`src/rtl/bw_io_bsr_pkg.sv`:
```
// Shared definitions for the boundary-scan DR sequencer: op codes, FSM states
// and the bit positions used by the CFG operation.
package bw_io_bsr_pkg;

  // Host operation encodings carried on req_op
  localparam logic [1:0] BSR_OP_SCAN   = 2'b00;
  localparam logic [1:0] BSR_OP_SHIFT  = 2'b01;
  localparam logic [1:0] BSR_OP_UPDATE = 2'b10;
  localparam logic [1:0] BSR_OP_CFG    = 2'b11;

  // Sequencer states
  typedef enum logic [2:0] {
    IDLE    = 3'd0,
    CAPTURE = 3'd1,
    SHIFT   = 3'd2,
    UPDATE  = 3'd3,
    CFG     = 3'd4,
    DONE    = 3'd5
  } bsr_state_t;

  // Positions of the configuration bits inside req_data for a CFG request
  localparam int CFG_MODE_BIT = 0;
  localparam int CFG_HIZ_BIT  = 1;

endpackage

```
`src/rtl/bw_io_bsr_shreg.sv`:
```
// Host-side image of the scan chain. Loaded with the shift-in pattern when a
// request is accepted; each shift moves one bit towards bit 0 and inserts the
// bit returned from the chain (bso) at the top.
module bw_io_bsr_shreg #(
  parameter int CHAIN_LEN = 16
) (
  input  logic                 clk,
  input  logic                 rst_io_l,
  input  logic                 load,
  input  logic [CHAIN_LEN-1:0] load_data,
  input  logic                 shift_en,
  input  logic                 sin,
  output logic [CHAIN_LEN-1:0] q
);

  // Load has priority; shifting is right-shift with bso entering at the MSB
  always_ff @(posedge clk or negedge rst_io_l) begin
    if (!rst_io_l) begin
      q <= '0;
    end else if (load) begin
      q <= load_data;
    end else if (shift_en) begin
      q <= {sin, q[CHAIN_LEN-1:1]};
    end
  end

endmodule

```
`src/rtl/bw_io_bsr_seq.sv`:
```
// Boundary-scan DR sequencer. Takes one host operation at a time, drives the
// chain-wide strobes and mode levels, serialises data into bsr_si and returns
// the bits collected from bso. Every chain-facing output is registered, so each
// strobe is set on the edge that enters the state it belongs to.
module bw_io_bsr_seq
  import bw_io_bsr_pkg::*;
#(
  parameter int CHAIN_LEN = 16,
  parameter int CNT_W     = 7
) (
  input  logic                 clk,
  input  logic                 rst_io_l,
  input  logic                 req_vld,
  output logic                 req_rdy,
  input  logic [1:0]           req_op,
  input  logic [CHAIN_LEN-1:0] req_data,
  output logic                 rsp_vld,
  input  logic                 rsp_rdy,
  output logic [CHAIN_LEN-1:0] rsp_data,
  output logic                 shift_dr,
  output logic                 clock_dr,
  output logic                 update_dr,
  output logic                 mode_ctl,
  output logic                 hiz_l,
  output logic                 bsr_si,
  input  logic                 bso
);

  localparam logic [CNT_W-1:0] CNT_LAST = CNT_W'(CHAIN_LEN - 1);

  bsr_state_t           state_reg;
  logic [CNT_W-1:0]     cnt_reg;
  logic                 ret_data_reg;   // operation returns the shifted-out bits
  logic [CHAIN_LEN-1:0] shreg_q;
  logic                 accept;
  logic                 shreg_shift;

  assign req_rdy     = (state_reg == IDLE);
  assign accept      = req_rdy && req_vld;
  assign shreg_shift = (state_reg == SHIFT);

  bw_io_bsr_shreg #(
    .CHAIN_LEN (CHAIN_LEN)
  ) u_shreg (
    .clk       (clk),
    .rst_io_l  (rst_io_l),
    .load      (accept),
    .load_data (req_data),
    .shift_en  (shreg_shift),
    .sin       (bso),
    .q         (shreg_q)
  );

  // Sequencer FSM with registered strobes, levels and response
  always_ff @(posedge clk or negedge rst_io_l) begin
    if (!rst_io_l) begin
      state_reg    <= IDLE;
      cnt_reg      <= '0;
      ret_data_reg <= 1'b0;
      shift_dr     <= 1'b0;
      clock_dr     <= 1'b0;
      update_dr    <= 1'b0;
      bsr_si       <= 1'b0;
      mode_ctl     <= 1'b0;
      hiz_l        <= 1'b0;
      rsp_vld      <= 1'b0;
      rsp_data     <= '0;
    end else begin
      case (state_reg)
        IDLE: begin
          if (req_vld) begin
            case (req_op)
              BSR_OP_SCAN: begin
                state_reg    <= CAPTURE;
                clock_dr     <= 1'b1;
                shift_dr     <= 1'b0;
                ret_data_reg <= 1'b1;
              end
              BSR_OP_SHIFT: begin
                state_reg    <= SHIFT;
                clock_dr     <= 1'b1;
                shift_dr     <= 1'b1;
                // shreg is being loaded this edge, so take bit 0 straight from the request
                bsr_si       <= req_data[0];
                cnt_reg      <= '0;
                ret_data_reg <= 1'b1;
              end
              BSR_OP_UPDATE: begin
                state_reg    <= UPDATE;
                update_dr    <= 1'b1;
                ret_data_reg <= 1'b0;
              end
              default: begin
                state_reg    <= CFG;
                mode_ctl     <= req_data[CFG_MODE_BIT];
                hiz_l        <= req_data[CFG_HIZ_BIT];
                ret_data_reg <= 1'b0;
              end
            endcase
          end
        end
        CAPTURE: begin
          state_reg <= SHIFT;
          shift_dr  <= 1'b1;
          clock_dr  <= 1'b1;
          bsr_si    <= shreg_q[0];
          cnt_reg   <= '0;
        end
        SHIFT: begin
          if (cnt_reg == CNT_LAST) begin
            state_reg <= UPDATE;
            shift_dr  <= 1'b0;
            clock_dr  <= 1'b0;
            bsr_si    <= 1'b0;
            update_dr <= 1'b1;
            cnt_reg   <= '0;
          end else begin
            cnt_reg <= cnt_reg + 1'b1;
            // shreg moves down one place this edge, so bit 1 is next on bsr_si
            bsr_si  <= shreg_q[1];
          end
        end
        UPDATE: begin
          state_reg <= DONE;
          update_dr <= 1'b0;
          rsp_vld   <= 1'b1;
          rsp_data  <= ret_data_reg ? shreg_q : '0;
        end
        CFG: begin
          state_reg <= DONE;
          rsp_vld   <= 1'b1;
          rsp_data  <= '0;
        end
        DONE: begin
          if (rsp_rdy) begin
            state_reg <= IDLE;
            rsp_vld   <= 1'b0;
            rsp_data  <= '0;
          end
        end
        default: begin
          state_reg <= IDLE;
        end
      endcase
    end
  end

endmodule

```
`config.mk`:
```
export PLATFORM = asap7
export DESIGN_NAME = bw_io_bsr_seq
export DESIGN_NICKNAME = d
export VERILOG_FILES = /design/src/rtl/bw_io_bsr_pkg.sv /design/src/rtl/bw_io_bsr_shreg.sv /design/src/rtl/bw_io_bsr_seq.sv
export SDC_FILE = /design/constraint.sdc
export NUM_CORES = 1
export LEC_CHECK = 0
export BUFFER_PORTS_ARGS = -buffer_cell BUFx2_ASAP7_75t_R
export CAP_MARGIN = 10
export CORE_AREA = 1.2 1.2 10.3 10.5
export CORNER = WC
export DETAILED_ROUTE_END_ITERATION = 8
export DIE_AREA = 0 0 11.5 11.7
export PLACE_DENSITY = 0.76
export SYNTH_ARGS = -nofsm -noshare
export SYNTH_HDL_FRONTEND = slang
export SYNTH_SLANG_ARGS = --single-unit
```
`constraint.sdc`:
```
# times in ps, capacitances in fF
create_clock -name clk -period 385 [get_ports clk]
set_input_delay 38.5 -clock clk [delete_from_list [all_inputs] [get_ports clk]]
set_output_delay 38.5 -clock clk [all_outputs]
set_load 2 [all_outputs]
```
Yosys cells after proc, flatten, opt, wreduce, memory -nomap -nowiden
Index checks and enable logic that the tools add are counted.
{"block": "word_totals", "reg_bits": 50, "inputBits": 23, "out_inout_bits": 24, "elab_cells": 81}
{"block": "classes", "addsub": 1, "eq_ne": 15, "muxes": 32, "bitwise": 1, "n_reduce_logical": 20}
{"cell": "16-bit 2-to-1 mux", "n": 4}
{"cell": "16-bit one-hot mux with 3 select lines", "n": 1}
{"cell": "7-bit 2-to-1 mux", "n": 3}
{"cell": "7-bit one-hot mux with 3 select lines", "n": 1}
{"cell": "3-bit one-hot mux with 5 select lines", "n": 1}
{"cell": "1-bit 2-to-1 mux", "n": 12}
{"cell": "1-bit one-hot mux with 3 select lines", "n": 4}
{"cell": "4-bit AND reduction", "n": 3}
{"cell": "3-bit 2-to-1 mux", "n": 3}
{"cell": "3-bit one-hot mux with 3 select lines", "n": 1}
{"cell": "3-bit AND reduction", "n": 3}
{"cell": "3-bit nonzero test", "n": 3}
{"cell": "7-bit by 1-bit adder with 7-bit output (second input constant)", "n": 1}
{"cell": "7-bit by 4-bit equality test with 1-bit output (second input constant)", "n": 1}
{"cell": "3-bit by 2-bit equality test with 1-bit output (second input constant)", "n": 2}
{"cell": "3-bit equality test (second input constant)", "n": 2}
{"cell": "2-bit by 1-bit != test with 1-bit output (second input constant)", "n": 3}
{"cell": "2-bit != test (second input constant)", "n": 3}
{"cell": "2-bit AND reduction", "n": 3}
{"cell": "1-bit one-hot mux with 2 select lines", "n": 2}
{"cell": "2-bit nonzero test", "n": 2}
{"cell": "2-bit OR reduction", "n": 2}
{"cell": "3-bit by 1-bit equality test with 1-bit output (second input constant)", "n": 1}
{"cell": "3-bit zero test", "n": 1}
{"cell": "other kinds (7)", "n": 7}

Depth between registers and ports, before layout
Gate-level depths: netlist of run 1.
{"block": "logic_depth", "ltp_word": 5, "depth_mapped": 7, "depth_no_buf": 4}

Cells and area by module
Synthesis of run 1 repeated with hierarchy kept, for this count alone.
{"block": "unflattened", "hier_cells": 284, "hier_area_um2": 39.570}
{"mod": "bw_io_bsr_seq", "n_inst": 1, "cells_per_inst": 196, "area_per_inst_um2": 27.090, "seq_area_each_um2": 12.889}
{"mod": "bw_io_bsr_shreg", "n_inst": 1, "cells_per_inst": 88, "area_per_inst_um2": 12.480, "seq_area_each_um2": 6.065}

Worst setup path after synthesis of run 1
No wires, ideal clock.
{"block": "synth_path", "kind": "register to register", "startpoint": "register cnt_reg[0]", "endpoint": "register update_dr", "setup_ps": 33.0, "t_arrival_ps": 359.3, "required_time_ps": 352.0, "slack_ps": -7.2, "path_stages_with_launch": 6, "path_buffers": 1, "synth_period_minus_slack_ps": 392.2, "cell_sequence": "DFFASRHQNx1 OR4x1 OR3x2 AOI22x1 AO32x1 BUFx3"}
{"block": "synth_between", "elab_chain_len": 3}
{"element": "start, declared", "line_no": "bw_io_bsr_seq.sv:32", "rtl": "logic [CNT_W-1:0] cnt_reg;"}
{"element": "start signal, assigned", "line_no": "bw_io_bsr_seq.sv:118", "rtl": "cnt_reg <= cnt_reg + 1'b1;"}
{"element": "7-bit by 4-bit equality test with 1-bit output", "line_no": "bw_io_bsr_seq.sv:110", "rtl": "if (cnt_reg == CNT_LAST) begin"}
{"element": "2-bit by 1-bit != test with 1-bit output (no line)"}
{"element": "4-bit AND reduction (no line)"}
{"element": "end signal, assigned", "line_no": "bw_io_bsr_seq.sv:90", "rtl": "update_dr <= 1'b1;"}
{"element": "end signal, assigned", "line_no": "bw_io_bsr_seq.sv:115", "rtl": "update_dr <= 1'b1;"}
{"element": "end signal, assigned", "line_no": "bw_io_bsr_seq.sv:125", "rtl": "update_dr <= 1'b0;"}
{"element": "end, declared", "line_no": "bw_io_bsr_seq.sv:22", "rtl": "output logic update_dr,"}
Every way passes these cells.
A chain may end at the register's enable or synchronous reset.

Final worst setup path of run 1
{"block": "layout_path", "startpoint": "register state_reg[1]", "endpoint": "register state_reg[0]"}
{"block": "layout_between", "elab_chain_len": 3, "elab_cells_between_ends": 12, "classes_between": "eq/ne: 8; mux: 1; reduce/logical: 3"}
{"element": "start, declared", "line_no": "bw_io_bsr_seq.sv:31", "rtl": "bsr_state_t state_reg;"}
{"element": "start signal, assigned", "line_no": "bw_io_bsr_seq.sv:57", "rtl": "state_reg <= IDLE;"}
{"element": "start signal, assigned", "line_no": "bw_io_bsr_seq.sv:74", "rtl": "state_reg <= CAPTURE;"}
{"element": "start signal, assigned", "line_no": "bw_io_bsr_seq.sv:80", "rtl": "state_reg <= SHIFT;"}
{"element": "3-bit equality test (tied with other cells)", "line_no": "bw_io_bsr_seq.sv:69", "rtl": "case (state_reg)"}
{"element": "2-bit OR reduction (no line) (tied with other cells)"}
{"element": "3-bit one-hot mux with 5 select lines / 3-bit AND reduction (equally long branches)"}
Parallel ways exist; a longest one is shown, timed or not.

==> results of run 1 <==
## layout make-up
type / count / area (um2)
clock buffers: 6 / 0.569
clock inverters: 1 / 0.117
fillers: 434 / 27.4
inverters: 51 / 2.26
multi-input cells: 164 / 18.3
flip-flops and latches: 50 / 19.0
well taps: 66 / 1.92
tie cells: 50 / 2.19
repair buffers: 106 / 8.63
## per-stage QoR
| stage | hold slack, ps | worst slack [ps] | instances |
|---|---|---|---|
| 2_1_floorplan | 10.3 | -6.91 | 340 |
| 3_3_place_gp | 68.3 | 14.6 | 446 |
| 3_5_place_dp | 69.4 | 4.26 | 446 |
| 4_1_cts | 2.43 | -2.85 | 492 |
| 5_1_grt | 0.460 | -4.00 | 494 |
| 6_report | 2.60 | 1.40 | 494 |
## power by group through the flow
| stage | clock network [mW] | registers (mW) | logic, mW |
|---|---|---|---|
| global placement | 0 | 0.226 | 0.384 |
| finish | 0.0594 | 0.223 | 0.424 |
| floorplan | 0 | 0.220 | 0.338 |
| detailed placement | 0 | 0.227 | 0.389 |
| global route | 0.0630 | 0.226 | 0.444 |
| CTS | 0.0601 | 0.222 | 0.408 |
## cells by family (layout without fill, tap and decap cells)
kind of cell,after synthesis,count (layout),synth area share [%]
AO/OA/AOI/OAI,86,86,24.3
buffers and inverters,77,164,11.1
flip-flops,50,50,45.6
other,1,50,0.105
AND/OR/NAND/NOR,77,78,18.9
## layer usage
metal	track usage, %	part of all wire [%]	up-vias
M6	0	0	0
M3	15.9	49	243
M4	2.22	12	28
M5	2.15	3.2	0
M2	18.3	36	1735
M7	0	0	-
M1	-	-	1255
## final timing paths
check | from | endpoint | slack, ps | cells past startpoint
worst max-delay path | state_reg[1] | state_reg[0] | 1 | 5
worst min-delay path | req_data[0] | u_shreg.q[0] | 3 | 3
worst max register to register | state_reg[1] | state_reg[0] | 1 | 5
worst min register to register | rsp_data[11] | rsp_data[11] | 79 | 1
max in group asynchronous | rst_io_l | cnt_reg[0] | 310 | 4
min in group asynchronous | rst_io_l | u_shreg.q[9] | 16 | 4
## worst min-delay path: stages
cell	delay (ps)
BUFx2	23
BUFx2	32
AO21x1	32
## cells in the final DEF (no fill, tap or decap), types with 6 or more instances in the layout
master / instances
BUFx2: 95
DFFASRHQNx1: 50
TIEHIx1: 50
INVx1: 49
AO21x1: 25
OAI21x1: 20
OR4x1: 18
OR5x1: 17
OA211x2: 16
BUFx6f: 11
OA21x2: 9
NAND2x1: 7
OR3x1: 7
AND2x2: 7
AND3x1: 6
## what timing repair did
item,CTS,global route
hold endpoints to repair,37,0
hold buffers,33,0
pin swaps,0,7
setup buffers,5,1
endpoints found under the setup margin,5,6
gates cloned,1,1
gates resized for setup,5,10
==> run summary, run 1 <==
CTS tree: done
register share of total power: 31.5%
final hold violations: 0
CP Max Fanout: 5
vias in the first global route: 3028
CTS Root Cell: BUFx2
worst vdd ir: 3.97 mV
drt initial violations: 183
most frequent cell after synthesis: INVx1
first-pass GRT wire length: 1420 um
asr flop ratio synth: 100%
row count: 33
WP data required: 446 ps
max cap viols: 0
Critical Path Source Type: flop
Internal: 0.425 mW
detailed-route via count: 3261
Synth area leader: DFFASRHQNx1
final core utilization: 65.9%
Critical Path Max Stage Delay: 127 ps
Tightest Hold Check Type: in -> reg
DRT Pass-1 Iters: 4
Clk pwr share: 8.4%
Net Sw Frac: 39.8%
Tightest Pin Transition: 176 ps
fin area: 53.0 um2
synth unique cells: 33
Yosys reg bits: 50
drt via density: 6.60
buffers plus inverters on the worst setup path: 2
overall power: 0.706 mW
Boundary Pins: 47
Rel. slew slack: 45.0%
Logic pwr share: 60.1%
top cells by area, synth: DFFASRHQNx1 (46%), OAI21x1 (5.6%), INVx1 (5.4%), AO21x1 (5.3%), OR5x1 (4.8%)
setup violators final: 0
Worst EP arrival: 444 ps
Setup crit end kind: flop
post-synth top area share: 45.6%
Ys Warns: 1
Detailed Place HPWL: 615 um
CP Cell Sequence: INVx1 -> BUFx2 -> OR4x1 -> NAND2x1 -> OA21x2
Syn Area/Cell: 0.143 um2
GRT overflow: 0
status: finished, final reports clean
CP top delay family: flip-flops
number of clock buffers inserted by TritonCTS: 5
DRT M2 WL: 319 um
CP Class: reg -> reg
post-route ant nets: 0
clock tree sinks: 50
deepest clock path buffer count: 2
Initial Util: 51.7%
Clk Latency, worst-skew pair: 88 ps
Port Buf Inserts: 46
H-tree depth: 2
critical path's slowest cell: DFFASRHQNx1
Seq/Total Area, Yosys: 45.6%
DIE AREA: 135 um2
largest net degree at the start of global routing: 32
wirelength, routed: 886 um
power per cell area: 13300 mW/mm2
Die X: 11.5 um
placed cell areas: 48.6 um2
Area growth, synth to finish: 27.6%
die height: 11.7 um
routed wl M4: 104 um
share of layout cells above drive strength 1: 38.3%
# diodes: 0
GPL Wtd Cong: 0.578
nets: 451
min cycle time layout: 384 ps
Leak: 510 nW
FMAX: 2.61 GHz
M3 WL: 433 um
top_reg_cell synth: DFFASRHQNx1
synthesized cell area: 41.5 um2
Setup TNS: 0 ps
DRC: 0
GRT Total Usage: 7.89%
Post-synth top cells: INVx1 (51), DFFASRHQNx1 (50), AO21x1 (25)
clock slew at reported path FFs: 71 ps
clock skew: 10.8 ps
fin. max-slew vios: 0
Gate Count Post-Synth: 291
Net Switching: 0.281 mW
fin crit share: 99.6%
drt wl/cell: 1.79 um
core area: 80.4 um2
RSZ-0062 raised after global routing: true
Note: power is estimated with default switching activity, not from simulation.
==> run 2: changes to the inputs <==
CELL_PAD_IN_SITES_DETAIL_PLACEMENT = 1   (was default)
CELL_PAD_IN_SITES_GLOBAL_PLACEMENT = 1   (was default)
CORE_AREA = 1.2 1.2 11.3 11.5   (was 1.2 1.2 10.3 10.5)
DIE_AREA = 0 0 12.5 12.7   (was 0 0 11.5 11.7)
PLACE_DENSITY = default   (was 0.76)
PLACE_DENSITY_LB_ADDON = 0.1   (was default)
==> run 2 against run 1 <==
  * The flow now finishes with violations (setup timing)
  * Die area increased by 18%
  * Combinational power increased by 6.1%
  * Fmax decreased by 2.2%
  * Sequential share of layout area decreased by 1.1 points
  * Global-route usage about the same
  * Register-to-register slack got worse by 9 ps
  * Clock power decreased by 6.9%
  * Critical path type unchanged
  * Largest cell class unchanged
  * Largest power group unchanged
==> run summary, run 2 (synthesis gave the netlist of run 1 again) <==
worst vdd ir: 3.52 mV (was 3.97 mV)
Setup crit end kind: flop (unchanged)
Reg2Reg Depth: 6 (was 5)
Critical Path Source Type: flop (unchanged)
max cap viols: 0 (unchanged)
fin crit share: 102% (was 99.6%)
Setup WS post-layout: -7.39 ps (was 1.40 ps)
power per cell area: 13300 mW/mm2 (about the same)
clock skew: 11.4 ps (was 10.8 ps)
overall power: 0.727 mW (was 0.706 mW)
Hold Slack: 5.14 ps (was 2.60 ps)
CTS Root Cell: BUFx2 (unchanged)
most used cell, CP: BUFx6f
status: finished, violations left (was finished, final reports clean)
nets: 471 (was 451)
final hold violations: 0 (unchanged)
Clk Latency, worst-skew pair: 90 ps (was 88 ps)
post-route ant nets: 0 (unchanged)
final core utilization: 54.5% (was 65.9%)
detailed-route via count: 3450 (was 3261)
Worst EP arrival: 465 ps (was 444 ps)
WP data required: 458 ps (was 446 ps)
Tightest Hold Check Type: in -> async (was in -> reg)
row count: 37 (was 33)
CP Cell Sequence: BUFx6f -> BUFx6f -> INVx3 -> AND3x4 -> AO221x2 -> AO32x1 (was INVx1 -> BUFx2 -> OR4x1 -> NAND2x1 -> OA21x2)
number of clock buffers inserted by TritonCTS: 5 (unchanged)
drt via density: 6.60 (about the same)
DRT Pass-1 Iters: 2 (was 4)
vias in the first global route: 3327 (was 3028)
Fillers: 740 (was 434)
die height: 12.7 um (was 11.7 um)
Initial Util: 41.4% (was 51.7%)
Die X: 12.5 um (was 11.5 um)
setup violators final: 2 (was 0)
clock slew at reported path FFs: 77 ps (was 71 ps)
CP top delay family: flip-flops (unchanged)
Critical Path Max Stage Delay: 117 ps (was 127 ps)
largest net degree at the start of global routing: 27 (was 32)
Leak: 533 nW (was 510 nW)
commonest non-fill, non-tap cell in the layout: BUFx2 (unchanged)
most frequent cells in the layout: BUFx2 (113), DFFASRHQNx1 (50), TIEHIx1 (50) (was BUFx2 (95), DFFASRHQNx1 (50), TIEHIx1 (50))
buffers plus inverters on the worst setup path: 3 (was 2)
FMAX: 2.55 GHz (was 2.61 GHz)
internal reg-to-reg setup slack: -7 ps (was 1 ps)
RSZ-0062 raised after global routing: true (unchanged)
clock tree sinks: 50 (unchanged)
Area growth, synth to finish: 31.6% (was 27.6%)
worst reg2reg endpoint: cnt_reg[4] (was state_reg[0])
Port Buf Inserts: 46 (unchanged)
CP Class: reg -> reg (unchanged)
fin. max-slew vios: 0 (unchanged)
min cycle time layout: 392 ps (was 384 ps)
GPL Wtd Cong: 0.540 (was 0.578)
GRT Total Usage: 7.85% (was 7.89%)
H-tree depth: 2 (unchanged)
wirelength, routed: 1030 um (was 886 um)
CP Max Fanout: 26 (was 5)
violated checks: setup timing
GRT overflow: 0 (unchanged)
Tightest Pin Transition: 185 ps (was 176 ps)
# diodes: 0 (unchanged)
core area: 100 um2 (was 80.4 um2)
first-pass GRT wire length: 1620 um (was 1420 um)
share of layout cells above drive strength 1: 41.6% (was 38.3%)
CTS tree: done (unchanged)
critical path's slowest cell: DFFASRHQNx1 (unchanged)
drt initial violations: 51 (was 183)
Detailed Place HPWL: 666 um (was 615 um)
final cell count without fillers: 523 (was 494)
Boundary Pins: 47 (unchanged)
DIE AREA: 159 um2 (was 135 um2)
DRC: 0 (unchanged)
deepest clock path buffer count: 2 (unchanged)
placed cells: 456 (was 446)
Rel. slew slack: 42.2% (was 45.0%)
drt wl/cell: 1.98 um (was 1.79 um)
R2R Path Start: state_reg[1] (unchanged)
[run 2: worst min-delay path, stage by stage]
cell	delay (ps)
BUFx2	19
BUFx2	23
BUFx2	30
BUFx6f	44
[run 2: metrics by stage]
stage	setup TNS, ps	setup slack (ps)	instance area (um2)
5_1_grt	-124	-14.9	54.6
2_1_floorplan	-14.1	-6.91	43.7
3_3_place_gp	0	17.8	48.8
3_5_place_dp	0	13.8	48.8
6_report	-10.9	-7.39	54.6
4_1_cts	-2.28	-2.28	53.5
[run 2: area by class of cell]
type / count / area, um2 / area share [%]
Multi-Input combinational cell: 164 / 18.3 / 33.5
Inverter: 51 / 2.27 / 4.16
Timing Repair Buffer: 126 / 10.2 / 18.6
Sequential cell: 50 / 19.0 / 34.7
Clock buffer: 6 / 0.437 / 0.800
Tie cell: 50 / 2.19 / 4.00
Clock inverter: 2 / 0.160 / 0.293
Tap cell: 74 / 2.16 / 3.95
[run 2: what timing repair did]
item,in CTS,in global routing
setup buffers,11,6
hold buffers,36,2
setup endpoints to repair,1,29
gates cloned,1,3
hold endpoints to repair,42,2
resized for setup,19,13
pin swaps,2,5
[run 2: worst max path at each step]
stage / startpoint / depth (start not counted) / end / slack [ps]
after floorplan: cnt_reg[0] / 5 / update_dr / -7
after global placement: state_reg[2] / 5 / cnt_reg[3] / 18
after detailed placement: state_reg[1] / 5 / u_shreg.q[2] / 14
after CTS: state_reg[0] / 7 / clock_dr / -2
after global routing: state_reg[1] / 6 / cnt_reg[4] / -15
final: state_reg[1] / 6 / cnt_reg[4] / -7
[run 2: power breakdown]
part | internal [mW] | leakage [nW] | switching, mW
combinational | 0.232 | 409 | 0.217
clock | 0.0146 | 8.13 | 0.0407
sequential | 0.187 | 116 | 0.0351
total | 0.434 | 533 | 0.293
[run 2: layer usage]
metal	vias up	wire length [um]	GRT usage (%)	part of all wire, %
M1	1295	-	-	-
M2	1949	391	17.4	38
M6	0	0	0	0
M7	-	0	0	0
M3	174	524	16.1	51
M5	0	35	2.48	3.4
M4	32	82	2.35	7.9
==> run 3: changes to the inputs <==
SETUP_SLACK_MARGIN = 30.0   (was default)
==> run 3 against run 2 <==
  * The flow still finishes with violations (setup timing)
  * Power is 7.4% higher
  * Cell count increased by 1.5%
  * Register-to-register slack got worse by 2 ps
  * Critical path type unchanged
  * Sequential share of layout area down 1.3 points
  * Combinational power increased by 8.4%
  * Routed wire length grew 2.6%
  * Critical path depth unchanged
  * Non-clock buffer count rose by 6
  * First-iteration DRC count increased by 90%
  * Fmax fell by 0.63%
  * Global-route usage grew 0.32 points
==> run summary, run 3 (synthesis gave the netlist of run 1 again) <==
Area growth, synth to finish: 36.7% (was 31.6%)
power per cell area: 13800 mW/mm2 (was 13300 mW/mm2)
footprint of the multi-input gates: 18.8 um2 (was 18.3 um2)
CTS Root Cell: BUFx2 (unchanged)
buffers plus inverters on the worst setup path: 2 (was 3)
commonest non-fill, non-tap cell in the layout: BUFx2 (unchanged)
fin. max-slew vios: 0 (unchanged)
largest net degree at the start of global routing: 29 (was 27)
R2R Path Start: state_reg[1] (unchanged)
clock slew at reported path FFs: 77 ps (about the same)
FMAX: 2.53 GHz (was 2.55 GHz)
Fillers: 735 (was 740)
setup violators final: 14 (was 2)
critical path's slowest cell: DFFASRHQNx1 (unchanged)
Port Buf Inserts: 46 (unchanged)
clock skew: 12.3 ps (was 11.4 ps)
drt initial violations: 97 (was 51)
CP Max Fanout: 5 (was 26)
Setup WS post-layout: -9.89 ps (was -7.39 ps)
RSZ-0062 raised after global routing: true (unchanged)
Clk Latency, worst-skew pair: 91 ps (was 90 ps)
violated checks: setup timing (unchanged)
wirelength, routed: 1060 um (was 1030 um)
share of layout cells above drive strength 1: 42.7% (was 41.6%)
DIE AREA: 159 um2 (unchanged)
final hold violations: 0 (unchanged)
CP top delay family: flip-flops (unchanged)
drt wl/cell: 2.00 um (was 1.98 um)
number of clock buffers inserted by TritonCTS: 5 (unchanged)
post-route ant nets: 0 (unchanged)
WHS Path Cells: 4
# diodes: 0 (unchanged)
fin area: 56.8 um2 (was 54.6 um2)
most frequent cells in the layout: BUFx2 (100), DFFASRHQNx1 (50), TIEHIx1 (50) (was BUFx2 (113), DFFASRHQNx1 (50), TIEHIx1 (50))
CP Cell Sequence: BUFx3 -> BUFx6f -> NAND2x2 -> AO31x2 -> AO31x2 -> AND3x1 (was BUFx6f -> BUFx6f -> INVx3 -> AND3x4 -> AO221x2 -> AO32x1)
GRT overflow: 0 (unchanged)
GPL Wtd Cong: 0.540 (about the same)
CTS tree: done (unchanged)
Critical Path Max Stage Delay: 142 ps (was 117 ps)
DRT Pass-1 Iters: 3 (was 2)
Setup crit end kind: flop (unchanged)
vias in the first global route: 3373 (was 3327)
critical hold path startpoint: rsp_rdy
Die X: 12.5 um (unchanged)
worst vdd ir: 3.51 mV (was 3.52 mV)
Detailed Place HPWL: 672 um (was 666 um)
core area: 100 um2 (unchanged)
clock tree sinks: 50 (unchanged)
status: finished, violations left (unchanged)
drt via density: 6.53 (was 6.60)
GRT Total Usage: 8.17% (was 7.85%)
Critical Path Source Type: flop (unchanged)
row count: 37 (unchanged)
Boundary Pins: 47 (unchanged)
placed cell areas: 49.0 um2 (was 48.8 um2)
Tightest Pin Transition: 185 ps (about the same)
Worst Setup SP: state_reg[1] (unchanged)
Setup TNS: -52.3 ps (was -10.9 ps)
Rel. slew slack: 42.3% (was 42.2%)
Reg2Reg Depth: 6 (unchanged)
CP Class: reg -> reg (unchanged)
worst reg2reg endpoint: cnt_reg[1] (was cnt_reg[4])
H-tree depth: 2 (unchanged)
most used cell, CP: AO31x2 (was BUFx6f)
Tightest Hold Check Type: in -> reg (was in -> async)
die height: 12.7 um (unchanged)
Hold EP: rsp_vld
first-pass GRT wire length: 1680 um (was 1620 um)
Initial Util: 41.4% (unchanged)
min cycle time layout: 395 ps (was 392 ps)
max cap viols: 0 (unchanged)
internal reg-to-reg setup slack: -10 ps (was -7 ps)
sequential cell area: 19.0 um2 (unchanged)
DRC: 0 (unchanged)
Leak: 588 nW (was 533 nW)
detailed-route via count: 3465 (was 3450)
fin crit share: 103% (was 102%)
deepest clock path buffer count: 2 (unchanged)
nets: 479 (was 471)
Worst EP arrival: 458 ps (was 465 ps)
WP data required: 448 ps (was 458 ps)
run 3: cell types whose count changed in the layout (fill, tap and decap cells not counted), sizes merged:
cell / before / now
NAND2: 10 / 11
BUF: 132 / 139
INV: 53 / 52
AND3: 8 / 9
run 3: layout make-up:
type	count	share of cell area (%)
clock inverters	1	0.128
well taps	74	3.80
tie cells	50	3.85
clock buffers	7	1.36
inverters	51	4.03
repair buffers	132	20.4
multi-input cells	166	33.1
flip-flops and latches	50	33.4
run 3: worst max-delay path by stage:
stage / cells past startpoint / endpoint
after floorplan: 5 / update_dr
after global placement: 5 / cnt_reg[3]
after detailed placement: 5 / cnt_reg[3]
after CTS: 6 / cnt_reg[2]
after global routing: 3 / req_rdy
final: 6 / cnt_reg[1]
run 3: where the power goes:
part / total [mW] / internal [mW] / switching, mW
Clock: 0.0694 / 0.0286 / 0.0408
Combinational: 0.488 / 0.264 / 0.224
Sequential: 0.224 / 0.187 / 0.0365
Total: 0.781 / 0.480 / 0.301
run 3: per-stage QoR:
| stage | power, mW | utilization, % | setup WS, ps | hold WS, ps | instances |
|---|---|---|---|---|---|
| finish | 0.781 | 56.6 | -9.89 | 4.17 | 531 |
| global route | 0.812 | 56.6 | -15.4 | 0.474 | 531 |
| CTS | 0.759 | 55.4 | -3.33 | 0.757 | 524 |
| detailed placement | 0.624 | 48.8 | -5.80 | 75.0 | 458 |
| global placement | 0.619 | 48.8 | 6.20 | 74.8 | 458 |
| floorplan | 0.561 | - | -6.91 | 10.3 | 340 |
run 3: per-layer routing:
| layer | up-vias | global-route usage, % | part of all wire [%] | routed length, um |
|---|---|---|---|---|
| M3 | 167 | 17.0 | 51 | 542 |
| M6 | 0 | 0 | 0 | 0 |
| M4 | 37 | 2.12 | 6.9 | 73 |
| M7 | - | 0 | 0 | 0 |
| M1 | 1314 | - | - | - |
| M2 | 1947 | 18.1 | 38 | 405 |
| M5 | 0 | 2.51 | 3.9 | 41 |
run 3: worst min-delay path, stage by stage:
cell and delay, ps:
BUFx2 23, AND2x2 29, OA222x2 32, INVx1 11
run 3: repair_timing:
| action | CTS | global route |
|---|---|---|
| setup endpoints to repair | 48 | 51 |
| hold endpoints to repair | 40 | 4 |
| setup buffers | 19 | 4 |
| resized for setup | 36 | 20 |
| gates cloned | 5 | 1 |
| hold buffers | 34 | 2 |
| pin swaps | 21 | 17 |
